$ cat config.mk
export PLATFORM = ihp-sg13g2
export DESIGN_NAME = x74_serial_rx
export DESIGN_NICKNAME = d
export VERILOG_FILES = /design/src/rtl/x74_serial_rx.sv
export SDC_FILE = /design/constraint.sdc
export NUM_CORES = 1
export LEC_CHECK = 0
export ABC_AREA = 1
export BUFFER_PORTS_ARGS = -buffer_cell sg13g2_buf_2
export CAP_MARGIN = 20
export CORE_MARGIN = 20
export CORE_UTILIZATION = 55
export CTS_CLUSTER_SIZE = 4
export DETAILED_ROUTE_END_ITERATION = 12
export GPL_ROUTABILITY_DRIVEN = 0
export MAX_ROUTING_LAYER = Metal4
export PLACE_DENSITY = 0.76
export SLEW_MARGIN = 20
export SYNTH_ARGS = -nofsm -noshare
export SYNTH_HDL_FRONTEND = slang
export SYNTH_SLANG_ARGS = --single-unit
$ cat constraint.sdc
create_clock -name ck -period 1.9 [get_ports ck]
set_clock_uncertainty 0.1 [all_clocks]
set_input_delay 0.57 -clock ck [delete_from_list [all_inputs] [get_ports ck]]
set_output_delay 0.57 -clock ck [all_outputs]
set_load 0.01 [all_outputs]
$ cat src/rtl/x74_serial_rx.sv
// ============================================================================
// x74_serial_rx
// ----------------------------------------------------------------------------
// Serial-to-parallel frame receiver for the 4-bit link driven by the
// 74194-style shift-register transmitter.
//
// Frame on sin (idle high), every bit BIT_CLKS ck cycles long:
//     start(0) | 4 data bits | [even parity] | stop(1)
//
// The start bit is confirmed at its midpoint, and every later bit is
// sampled one full bit period after the previous sample. A good frame is
// presented on qa..qd (qa = MSB) with a valid/rd handshake.
//
// Compile-time option:
//     X74_SERIAL_RX_PARITY_EN  - when defined, an even-parity bit follows the
//                                data bits. A parity mismatch is reported
//                                like a bad stop bit.
//
// Parameters:
//     BIT_CLKS   ck cycles per serial bit, legal range 2..255.
//
// Ports:
//     ck         in   clock, rising edge
//     clr        in   asynchronous active-low reset
//     sin        in   serial line, idle high, synchronous to ck
//     msb_first  in   bit order, latched when the start bit is detected
//     rd         in   consumer acknowledge, clears valid
//     qa..qd     out  received nibble, qa = bit 3 (MSB), qd = bit 0 (LSB)
//     valid      out  qa..qd hold a frame that has not been read
//     frame_err  out  one-cycle pulse on a bad stop bit (or bad parity)
//     overrun    out  sticky: a good frame was dropped because valid was high
// ============================================================================
module x74_serial_rx #(
    parameter int unsigned BIT_CLKS = 4
) (
    input  logic ck,
    input  logic clr,
    input  logic sin,
    input  logic msb_first,
    input  logic rd,
    output logic qa,
    output logic qb,
    output logic qc,
    output logic qd,
    output logic valid,
    output logic frame_err,
    output logic overrun
);

    // Counter reload values. The start bit is re-checked half a bit after
    // it was first seen. Every other bit is sampled one full period later.
    localparam logic [7:0] HALF_PERIOD = 8'(BIT_CLKS / 2);
    localparam logic [7:0] FULL_PERIOD = 8'(BIT_CLKS);

    typedef enum logic [2:0] {
        IDLE,
        START,
        DATA,
`ifdef X74_SERIAL_RX_PARITY_EN
        PARITY,
`endif
        STOP,
        BREAK
    } state_t;

    state_t      state;
    logic [7:0]  cnt;        // cycles left until the next sample point
    logic [1:0]  bit_idx;    // data bit currently being received
    logic        order;      // msb_first as latched at start detection
    logic [3:0]  shreg;      // assembled nibble, bit 3 = qa
    logic        load_pend;  // good stop seen last cycle, hand frame over now
`ifdef X74_SERIAL_RX_PARITY_EN
    logic        par_acc;    // running XOR of the received data bits
    logic        par_bad;    // parity bit disagreed with the data
`endif

    // A sample point is reached when the counter has run down to 1. The
    // counter holds the number of edges remaining, including this one.
    logic sample_now;
    assign sample_now = (cnt == 8'd1);

    // NOTE: every register below is written with <= so that all of them see
    // the pre-edge values of each other, exactly like real flip-flops.
    always_ff @(posedge ck or negedge clr) begin
        if (!clr) begin
            state     <= IDLE;
            cnt       <= 8'd0;
            bit_idx   <= 2'd0;
            order     <= 1'b0;
            shreg     <= 4'd0;
            load_pend <= 1'b0;
            qa        <= 1'b0;
            qb        <= 1'b0;
            qc        <= 1'b0;
            qd        <= 1'b0;
            valid     <= 1'b0;
            frame_err <= 1'b0;
            overrun   <= 1'b0;
`ifdef X74_SERIAL_RX_PARITY_EN
            par_acc   <= 1'b0;
            par_bad   <= 1'b0;
`endif
        end else begin
            // Single-cycle strobes default low.
            frame_err <= 1'b0;
            load_pend <= 1'b0;

            // ----------------------------------------------------------------
            // Consumer side. The hand-over happens one cycle after the stop
            // sample, while the receiver is already back in IDLE. shreg is
            // safe to read here because nothing shifts outside DATA.
            // ----------------------------------------------------------------
            if (load_pend) begin
                if (!valid || rd) begin
                    {qa, qb, qc, qd} <= shreg;
                    valid            <= 1'b1;
                    // An rd that meets valid=1 is an accepted read, even if
                    // a new frame replaces the old one in the same cycle.
                    if (valid && rd) begin
                        overrun <= 1'b0;
                    end
                end else begin
                    // Unread frame still held. Drop the new one.
                    overrun <= 1'b1;
                end
            end else if (valid && rd) begin
                valid   <= 1'b0;
                overrun <= 1'b0;
            end

            // ----------------------------------------------------------------
            // Line-side receiver FSM
            // ----------------------------------------------------------------
            case (state)
                IDLE: begin
                    if (!sin) begin
                        state <= START;
                        cnt   <= HALF_PERIOD;
                        order <= msb_first;
                    end
                end

                START: begin
                    if (sample_now) begin
                        if (sin) begin
                            // Low pulse shorter than half a bit: a glitch.
                            state <= IDLE;
                        end else begin
                            state   <= DATA;
                            cnt     <= FULL_PERIOD;
                            bit_idx <= 2'd0;
`ifdef X74_SERIAL_RX_PARITY_EN
                            par_acc <= 1'b0;
`endif
                        end
                    end else begin
                        cnt <= cnt - 8'd1;
                    end
                end

                DATA: begin
                    if (sample_now) begin
                        // MSB-first data shifts in from the bottom, so the
                        // first bit ends up in qa. LSB-first data shifts in
                        // from the top, so the first bit ends up in qd.
                        if (order) begin
                            shreg <= {shreg[2:0], sin};
                        end else begin
                            shreg <= {sin, shreg[3:1]};
                        end
`ifdef X74_SERIAL_RX_PARITY_EN
                        par_acc <= par_acc ^ sin;
`endif
                        cnt <= FULL_PERIOD;
                        if (bit_idx == 2'd3) begin
`ifdef X74_SERIAL_RX_PARITY_EN
                            state <= PARITY;
`else
                            state <= STOP;
`endif
                        end else begin
                            bit_idx <= bit_idx + 2'd1;
                        end
                    end else begin
                        cnt <= cnt - 8'd1;
                    end
                end

`ifdef X74_SERIAL_RX_PARITY_EN
                PARITY: begin
                    if (sample_now) begin
                        // Even parity: data bits plus the parity bit must
                        // contain an even number of ones.
                        par_bad <= par_acc ^ sin;
                        state   <= STOP;
                        cnt     <= FULL_PERIOD;
                    end else begin
                        cnt <= cnt - 8'd1;
                    end
                end
`endif

                STOP: begin
                    if (sample_now) begin
                        if (!sin) begin
                            // The line is held low, possibly a break. Wait
                            // for it to go high before looking for a new start.
                            frame_err <= 1'b1;
                            state     <= BREAK;
`ifdef X74_SERIAL_RX_PARITY_EN
                        end else if (par_bad) begin
                            // The stop bit is good but the data is corrupt.
                            // The line is high, so return straight to IDLE.
                            frame_err <= 1'b1;
                            state     <= IDLE;
`endif
                        end else begin
                            load_pend <= 1'b1;
                            state     <= IDLE;
                        end
                    end else begin
                        cnt <= cnt - 8'd1;
                    end
                end

                BREAK: begin
                    if (sin) begin
                        state <= IDLE;
                    end
                end

                default: begin
                    state <= IDLE;
                end
            endcase
        end
    end

endmodule

# --- Word-level counts from Yosys, hierarchy flattened ---
# Cells that the tools add are included.
op_classes:
  eq_ne: 17
  n_addsub: 2
  muxes: 33
  bitwise: 1
  reduce_logical: 14
op_table:
  columns: ["cell", "n"]
  rows:
  - ["two-way mux 8 bit", 5]
  - ["one-hot mux 8 bit (4 select lines)", 1]
  - ["two-way mux 3 bit", 7]
  - ["!= test 2 bit, second input constant", 9]
  - ["one-hot mux 3 bit (5 select lines)", 1]
  - ["two-way mux 1 bit", 12]
  - ["two-way mux 2 bit", 5]
  - ["== test 8 x 1 -> 1 bit, second input constant", 1]
  - ["AND reduction 2 bit", 4]
  - ["subtractor 8 x 1 -> 8 bit, second input constant", 1]
  - ["== test 3 x 2 -> 1 bit, second input constant", 2]
  - ["AND reduction 6 bit", 1]
  - ["AND reduction 5 bit", 1]
  - ["two-way mux 4 bit", 1]
  - ["one-hot mux 2 bit (2 select lines)", 1]
  - ["AND reduction 4 bit", 1]
  - ["nonzero test 2 bit", 2]
  - ["nonzero test 4 bit", 1]
  - ["== test 3 x 1 -> 1 bit, second input constant", 1]
  - ["== test 3 bit, second input constant", 1]
  - ["logical NOT 3 bit", 1]
  - ["!= test 3 bit, second input constant", 1]
  - ["adder 2 x 1 -> 2 bit, second input constant", 1]
  - ["== test 2 bit, second input constant", 1]
  - ["other kinds (5)", 5]
totals:
  wordCells: 80
  input_bits: 5
  regBits: 26

# --- Logic depth before layout (Yosys ltp) ---
# Gate-level depths: netlist of run 1.
logic_depth:
  depth_word: 4
  depth_mapped: 8

# --- Worst setup path after synthesis of run 1 ---
# OpenSTA, ideal clock, no wires.
synth_timing:
  path_kind: "input to register"
  start: "in rd"
  end: "reg qa"
  arrival_time_ns: 1.000
  setup_time_ns: 0.122
  required_time_ns: 1.678
  slack_ns: 0.678
  n_path_buf: 0
  path_stages: 2
  path_cell_list: "o21ai_1 > mux2_1"
synth_via:
  elab_chain_len: 2
synth_rtl:
  columns: ["element", "line", "rtl"]
  rows:
  - ["from (decl)", "40", "input logic rd,"]
  - ["logical OR 1 bit", "114", "if (!valid || rd) begin"]
  - ["AND reduction 2 bit (no line)", null, null]
  - ["to (signal assigned)", "115", "{qa, qb, qc, qd} <= shreg;"]
  - ["to (decl)", "41", "output logic qa,"]
# No other way between the ends.
# A chain may end at the register's enable or synchronous reset.

# --- Worst setup path in the final report of run 1 ---
layout_timing:
  start: "reg state[0]"
  end: "reg cnt[7]"
layout_via:
  elab_chain_len: 3
  word_cells_on_any_way: 10
  classes_between: "6 x eq/ne; 1 x mux; 3 x reduce/logical"
layout_rtl:
  columns: ["element", "line", "rtl"]
  rows:
  - ["from (decl)", "66", "state_t state;"]
  - ["from (signal assigned)", "86", "state <= IDLE;"]
  - ["from (signal assigned)", "137", "state <= START;"]
  - ["from (signal assigned)", "147", "state <= IDLE;"]
  - ["== test 3 x 1 -> 1 bit, or another cell as far along", "134", "case (state)"]
  - ["!= test 3 bit (no line), or another cell as far along", null, null]
  - ["AND reduction 4 bit (no line)", null, null]
  - ["to (signal assigned)", "157", "cnt <= cnt - 8'd1;"]
  - ["to (signal assigned)", "185", "cnt <= cnt - 8'd1;"]
  - ["to (signal assigned)", "222", "cnt <= cnt - 8'd1;"]
  - ["to (decl)", "67", "logic [7:0] cnt;"]
# Several ways; a longest one is shown, not always the timed one.

==> results of run 1 <==
## synthesized netlist by cell type
library cell,n,area [µm²]
nor2b_1,1,9.07
nand2b_1,3,27.2
nor3_1,4,36.3
nand3_1,14,127
mux2_1,4,72.6
o21ai_1,16,145
dfrbpq_1,26,1270
nor2_1,13,94.3
a21oi_2,1,14.5
nor4_1,1,10.9
nor3_2,2,32.7
buf_8,1,23.6
xor2_1,1,14.5
nor2_2,2,21.8
and2_1,2,18.1
inv_2,1,7.26
nand4_1,1,10.9
a21oi_1,7,63.5
nand2_1,28,203
inv_1,13,70.8
nand2_2,16,174
xnor2_1,2,29.0
## logic make-up (layout without fill, tap and decap cells)
logic type / Yosys count / after routing / share of synthesized area
AND/OR/NAND/NOR: 87 / 87 / 0.309
flip-flops: 26 / 26 / 0.514
AO/OA/AOI/OAI: 24 / 24 / 0.0900
buffers and inverters: 15 / 38 / 0.0410
multiplexers: 4 / 4 / 0.0293
XOR/XNOR: 3 / 3 / 0.0176
## flip-flops by register name, summed over array words and instances, names as in the netlist, 2 cells and up
| signal | cells |
|---|---|
| bit_idx | 2 |
| cnt | 8 |
| shreg | 4 |
| state | 3 |
## stage by stage
stage	instances	total power [mW]	util	area, µm²
detailed placement	175	0.752	0.606	2600
finish	182	0.903	0.620	2660
CTS	182	0.907	0.620	2660
global route	182	0.927	0.620	2660
floorplan	159	0.735	-	2480
global placement	175	0.751	0.606	2600
## metal layers
layer / up-vias / track usage
Metal3: 36 / 0.0784
Metal4: 0 / 0
Metal2: 481 / 0.126
Metal5: - / -
Metal1: 590 / -
## final cells by class
type / count / area share
sequential: 26 / 0.480
multi-input combinational: 118 / 0.416
timing repair buffer: 17 / 0.0540
inverter: 14 / 0.0294
clock buffer: 5 / 0.0171
clock inverter: 2 / 0.00410
## worst max-delay path, stage by stage, from the launching register on
cell	delay, ns
dfrbpq_1	0.24
inv_1	0.08
nor3_1	0.23
nand3_1	0.16
nand3_1	0.06
buf_1	0.22
nand2_2	0.09
nand2_2	0.05
## how the worst min path moves through the flow
stage                           from          to  slack (ns)  depth (start not counted)
after floorplan           bit_idx[0]  bit_idx[0]        0.17                          2
after global placement       overrun     overrun        0.17                          2
after detailed placement     overrun     overrun        0.18                          2
after CTS                    overrun     overrun        0.20                          2
after global routing         overrun     overrun        0.22                          2
final                        overrun     overrun        0.20                          2
## power breakdown
| group | internal (mW) | switching (mW) |
|---|---|---|
| clock | 0.0562 | 0.110 |
| sequential | 0.714 | 0.00152 |
| combinational | 0.00776 | 0.0133 |
| total | 0.778 | 0.125 |
==> results.py, run 1 <==
metrics = {
    "run_status": {
        "status": "finished, final reports clean",
    },
    "setup_path": {
        "cp_max_fo": 8,
        "cp.required_ns": 1.89,
        "crit_type": "reg2reg",
        "arrival_ns": 1.33,
        "r2r_end": "cnt[7]",
        "r2r-start": "state[0]",
        "start_kind": "flip-flop",
        "crit_end": "cnt[7]",
        "worst_setup_path_end_kind": "flip-flop",
        "r2r_setup_slack_ns": 0.57,
        "startpoint": "state[0]",
        "r2r_cells": 7,
    },
    "global_routing": {
        "grt_pass1_vias": 1078,
        "grt_max_degree": 9,
        "antenna_found_initial": 0,
        "overflow": 0,
        "grtUsageTotal": 0.0691,
        "grt_pass1_wl_um": 6160,
    },
    "placement": {
        "place.port_buffers": 11,
        "dpl_worst_slack_ns": 0.480,
        "hpwl_um": 2830,
    },
    "routing": {
        "vias": 1107,
        "drt_pre_antenna_iters": 4,
        "drtAntennaViolNets": 0,
        "drtIter0Drc": 52,
        "via_per_inst": 6.08,
        "topRoutingLayerUsed": "Metal4",
        "drt-metal2-wl_um": 1960,
        "drc": 0,
        "wl_metal4_um": 150,
        "wl_per_cell_um": 20.1,
        "metal3_wirelength_um": 1540,
        "routed_wl_um": 3650,
    },
    "floorplan": {
        "tapCellCount": 0,
        "coreArea_um2": 4290,
        "dieArea_um2": 11500,
        "io_pins": 12,
        "dieWidth_um": 107,
        "initial_core_util": 0.579,
        "die_h_um": 107,
        "num_rows": 17,
    },
    "synth": {
        "yosysWarnings": 1,
        "synth-seq-cells": 26,
        "synth_seq_area_share": 0.514,
        "synth_cell_types": 22,
        "syn-cell-area_um2": 2480,
        "syn_nets": 164,
        "syn-instance-count": 159,
        "avgSynthCellArea_um2": 15.6,
    },
    "sta": {
        "postLayoutSetupSlackWorst_ns": 0.567,
        "slew_headroom": 0.868,
        "hold_ws_ns": 0.199,
        "rsz0062_at_grt": "false",
        "finalSetupViolCount": 0,
        "worst_slew_pin_slew_ns": 0.330,
        "layout_min_cycle_time_ns": 1.33,
        "drv_slew": 0,
        "hold_viol": 0,
        "tns_ns": 0,
        "fmax_mhz": 750,
        "drv_fanout": 0,
        "period_share": 0.701,
    },
    "finish": {
        "seqCellArea_um2": 1270,
        "nets": 187,
        "fill_cells": 225,
        "final_cell_mix": "nand2_1, dfrbpq_1, nand2_2, o21ai_1, buf_2",
        "n_antenna_cell": 0,
        "final_common_cell": "nand2_1",
        "multi_input_area_um2": 1100,
        "syn_to_final_growth_pct": 7.10,
        "drive_above_1_share": 0.209,
    },
    "clock_tree": {
        "postCtsSetupBuffers": 0,
        "cts_made_buffers": 5,
        "cts_root_buf": "buf_2",
        "clk_path_buf_depth": 2,
        "postCtsHoldBufs": 0,
        "clk_latency_ns": 0.21,
        "htreeDepth": 2,
        "cts_sinks": 26,
        "cts_resized": 0,
        "cts_tree": "done",
        "clk_pin_slew_ns": 0.08,
    },
    "pwr": {
        "peakVddDrop_mv": 1.51,
        "powerDensity_nw_per_um2": 340,
        "cellLeakagePower_nw": 114,
    },
    "hold_path": {
        "worstHoldPathType": "reg2reg",
    },
    "run": {
        "cap_violations": 0,
    },
}
(Power assumes the default switching activity.)
==> run 2: changes to the inputs <==
CORE_UTILIZATION = 53   (was 55)
PLACE_DENSITY = 0.77   (was 0.76)
clock period = 1.1 ns   (was 1.9 ns; I/O delays follow)
==> run 2 against run 1 <==
  * Global-route usage fell by 0.095 points
  * The flow now finishes with violations (negative setup slack)
  * Die area rose by 2.4%
  * Utilization increased by 7.1 points
  * Register-to-register slack lost 0.71 ns
  * Sequential power is 73% higher
  * Via count is 13% higher
  * Final cell count is 17% higher
  * Clock power grew 72%
  * Hold slack worse by 0.018 ns
  * Critical path depth up 2
  * Largest cell class unchanged
==> results.py, run 2 (synthesis gave the netlist of run 1 again) <==
metrics = {
    "global_routing": {
        "grt_max_degree": 9,
        "grt_pass1_vias": 1185,
        "antenna_found_initial": 0,
        "grtUsageTotal": 0.0681,
        "overflow": 0,
        "grt_pass1_wl_um": 6520,
    },
    "routing": {
        "wl_metal4_um": 195,
        "drtAntennaViolNets": 0,
        "drc": 0,
        "drt-metal2-wl_um": 2490,
        "drtIter0Drc": 104,
        "metal3_wirelength_um": 1770,
        "wl_per_cell_um": 20.9,
        "routed_wl_um": 4460,
        "via_per_inst": 5.90,
        "topRoutingLayerUsed": "Metal4",
        "vias": 1256,
        "drt_pre_antenna_iters": 4,
    },
    "sta": {
        "layout_min_cycle_time_ns": 1.24,
        "rsz0062_at_grt": "true",
        "postLayoutSetupSlackWorst_ns": -0.138,
        "drv_slew": 0,
        "finalSetupViolCount": 7,
        "slew_headroom": 0.919,
        "period_share": 1.13,
        "hold_viol": 0,
        "fmax_mhz": 808,
        "drv_fanout": 0,
        "worst_slew_pin_slew_ns": 0.202,
    },
    "run_status": {
        "status": "finished with violations",
        "violations": "negative setup slack",
    },
    "finish": {
        "syn_to_final_growth_pct": 21.9,
        "drive_above_1_share": 0.315,
        "nets": 218,
        "n_antenna_cell": 0,
        "reg_top3": "cnt: 8 flops, shreg: 4 flops, state: 3 flops",
        "final_cell_mix": "buf_1, nand2_2, buf_2",
        "fill_cells": 209,
        "top_register": "cnt",
        "final_common_cell": "buf_1",
        "largest_reg_flops": 8,
        "fin_area_um2": 3020,
    },
    "pwr": {
        "cellLeakagePower_nw": 104,
        "powerDensity_nw_per_um2": 518,
        "p_comb_frac": 0.026,
        "switching_share": 0.140,
        "peakVddDrop_mv": 3.15,
        "power_frac_clock": 0.184,
        "seq_power_share": 0.790,
        "power_mw": 1.57,
        "p_int_mw": 1.35,
        "switchingPower_mw": 0.219,
    },
    "placement": {
        "hpwl_um": 2950,
        "placed_area_um2": 2750,
        "place.port_buffers": 11,
    },
    "setup_path": {
        "cp_max_fo": 3,
        "arrival_ns": 1.23,
        "start_kind": "flip-flop",
        "crit_type": "reg2reg",
        "cp.required_ns": 1.10,
        "worst_setup_path_end_kind": "flip-flop",
    },
    "floorplan": {
        "io_pins": 12,
        "initial_core_util": 0.566,
        "num_rows": 17,
        "dieArea_um2": 11800,
        "die_h_um": 108,
        "coreArea_um2": 4380,
        "tapCellCount": 0,
        "dieWidth_um": 108,
    },
    "clock_tree": {
        "cts_sinks": 26,
        "cts_made_buffers": 5,
        "htreeDepth": 2,
        "postCtsHoldBufs": 0,
        "cts_tree": "done",
        "clk_pin_slew_ns": 0.08,
        "cts_root_buf": "buf_2",
        "clk_latency_ns": 0.21,
        "clk_path_buf_depth": 2,
    },
    "run": {
        "cap_violations": 0,
    },
    "hold_path": {
        "worstHoldPathType": "in2reg",
    },
}
-- run 2: cell type report --
cell class	instances	area, µm²	area share
clock buffer	5	45.4	0.0150
sequential	26	1280	0.424
timing repair buffer	48	435	0.144
multi-input combinational	118	1160	0.384
clock inverter	2	10.9	0.00360
inverter	14	88.9	0.0294
-- run 2: repair_timing --
action                                 in CTS  in global routing
setup endpoints to repair                   3                 18
cloned                                      0                  0
endpoints found under the hold margin       0                  0
pin swaps                                   5                 15
resized for setup                           8                 19
setup buffers                               4                 11
-- run 2: power groups by stage --
stage | Sequential [mW] | Combinational [mW] | Clock (mW)
3_5_place_dp | 1.26 | 0.0412 | 0
4_1_cts | 1.24 | 0.0413 | 0.303
5_1_grt | 1.23 | 0.0441 | 0.334
2_1_floorplan | 1.26 | 0.00703 | 0
6_report | 1.24 | 0.0408 | 0.288
3_3_place_gp | 1.26 | 0.0396 | 0
-- run 2: per-layer routing --
| metal | vias to the layer above | GRT usage |
|---|---|---|
| Metal5 | - | - |
| Metal4 | 0 | 0 |
| Metal3 | 37 | 0.0762 |
| Metal2 | 569 | 0.125 |
| Metal1 | 650 | - |
-- run 2: critical path, cell delays in order (launching register included) --
cell	delay [ns]
dfrbpq_1	0.20
buf_2	0.09
inv_4	0.03
nand3_1	0.17
nor2_2	0.13
nand3_1	0.14
nand2_1	0.09
nand2_2	0.07
nand2_2	0.04
nand2_2	0.05
-- run 2: worst paths after layout --
check                      startpoint       end  slack [ns]  depth (start not counted)
max                            cnt[2]    cnt[7]       -0.14                          9
min                                rd   overrun        0.18                          2
max reg2reg                    cnt[2]    cnt[7]       -0.14                          9
min reg2reg                   overrun   overrun        0.21                          2
max in group asynchronous         clr   overrun        0.44                          2
min in group asynchronous         clr  state[0]        0.26                          1
-- run 2: through the flow --
step	std cells	setup TNS, ns	util	setup slack [ns]	hold WS [ns]
after global placement	191	0	0.628	0.00589	0.170
after CTS	202	-0.000646	0.652	-0.000646	0.164
after floorplan	159	0	-	0.0558	0.166
final	213	-0.223	0.690	-0.138	0.181
after detailed placement	191	-0.141	0.628	-0.0347	0.183
after global routing	213	-0.922	0.690	-0.190	0.146
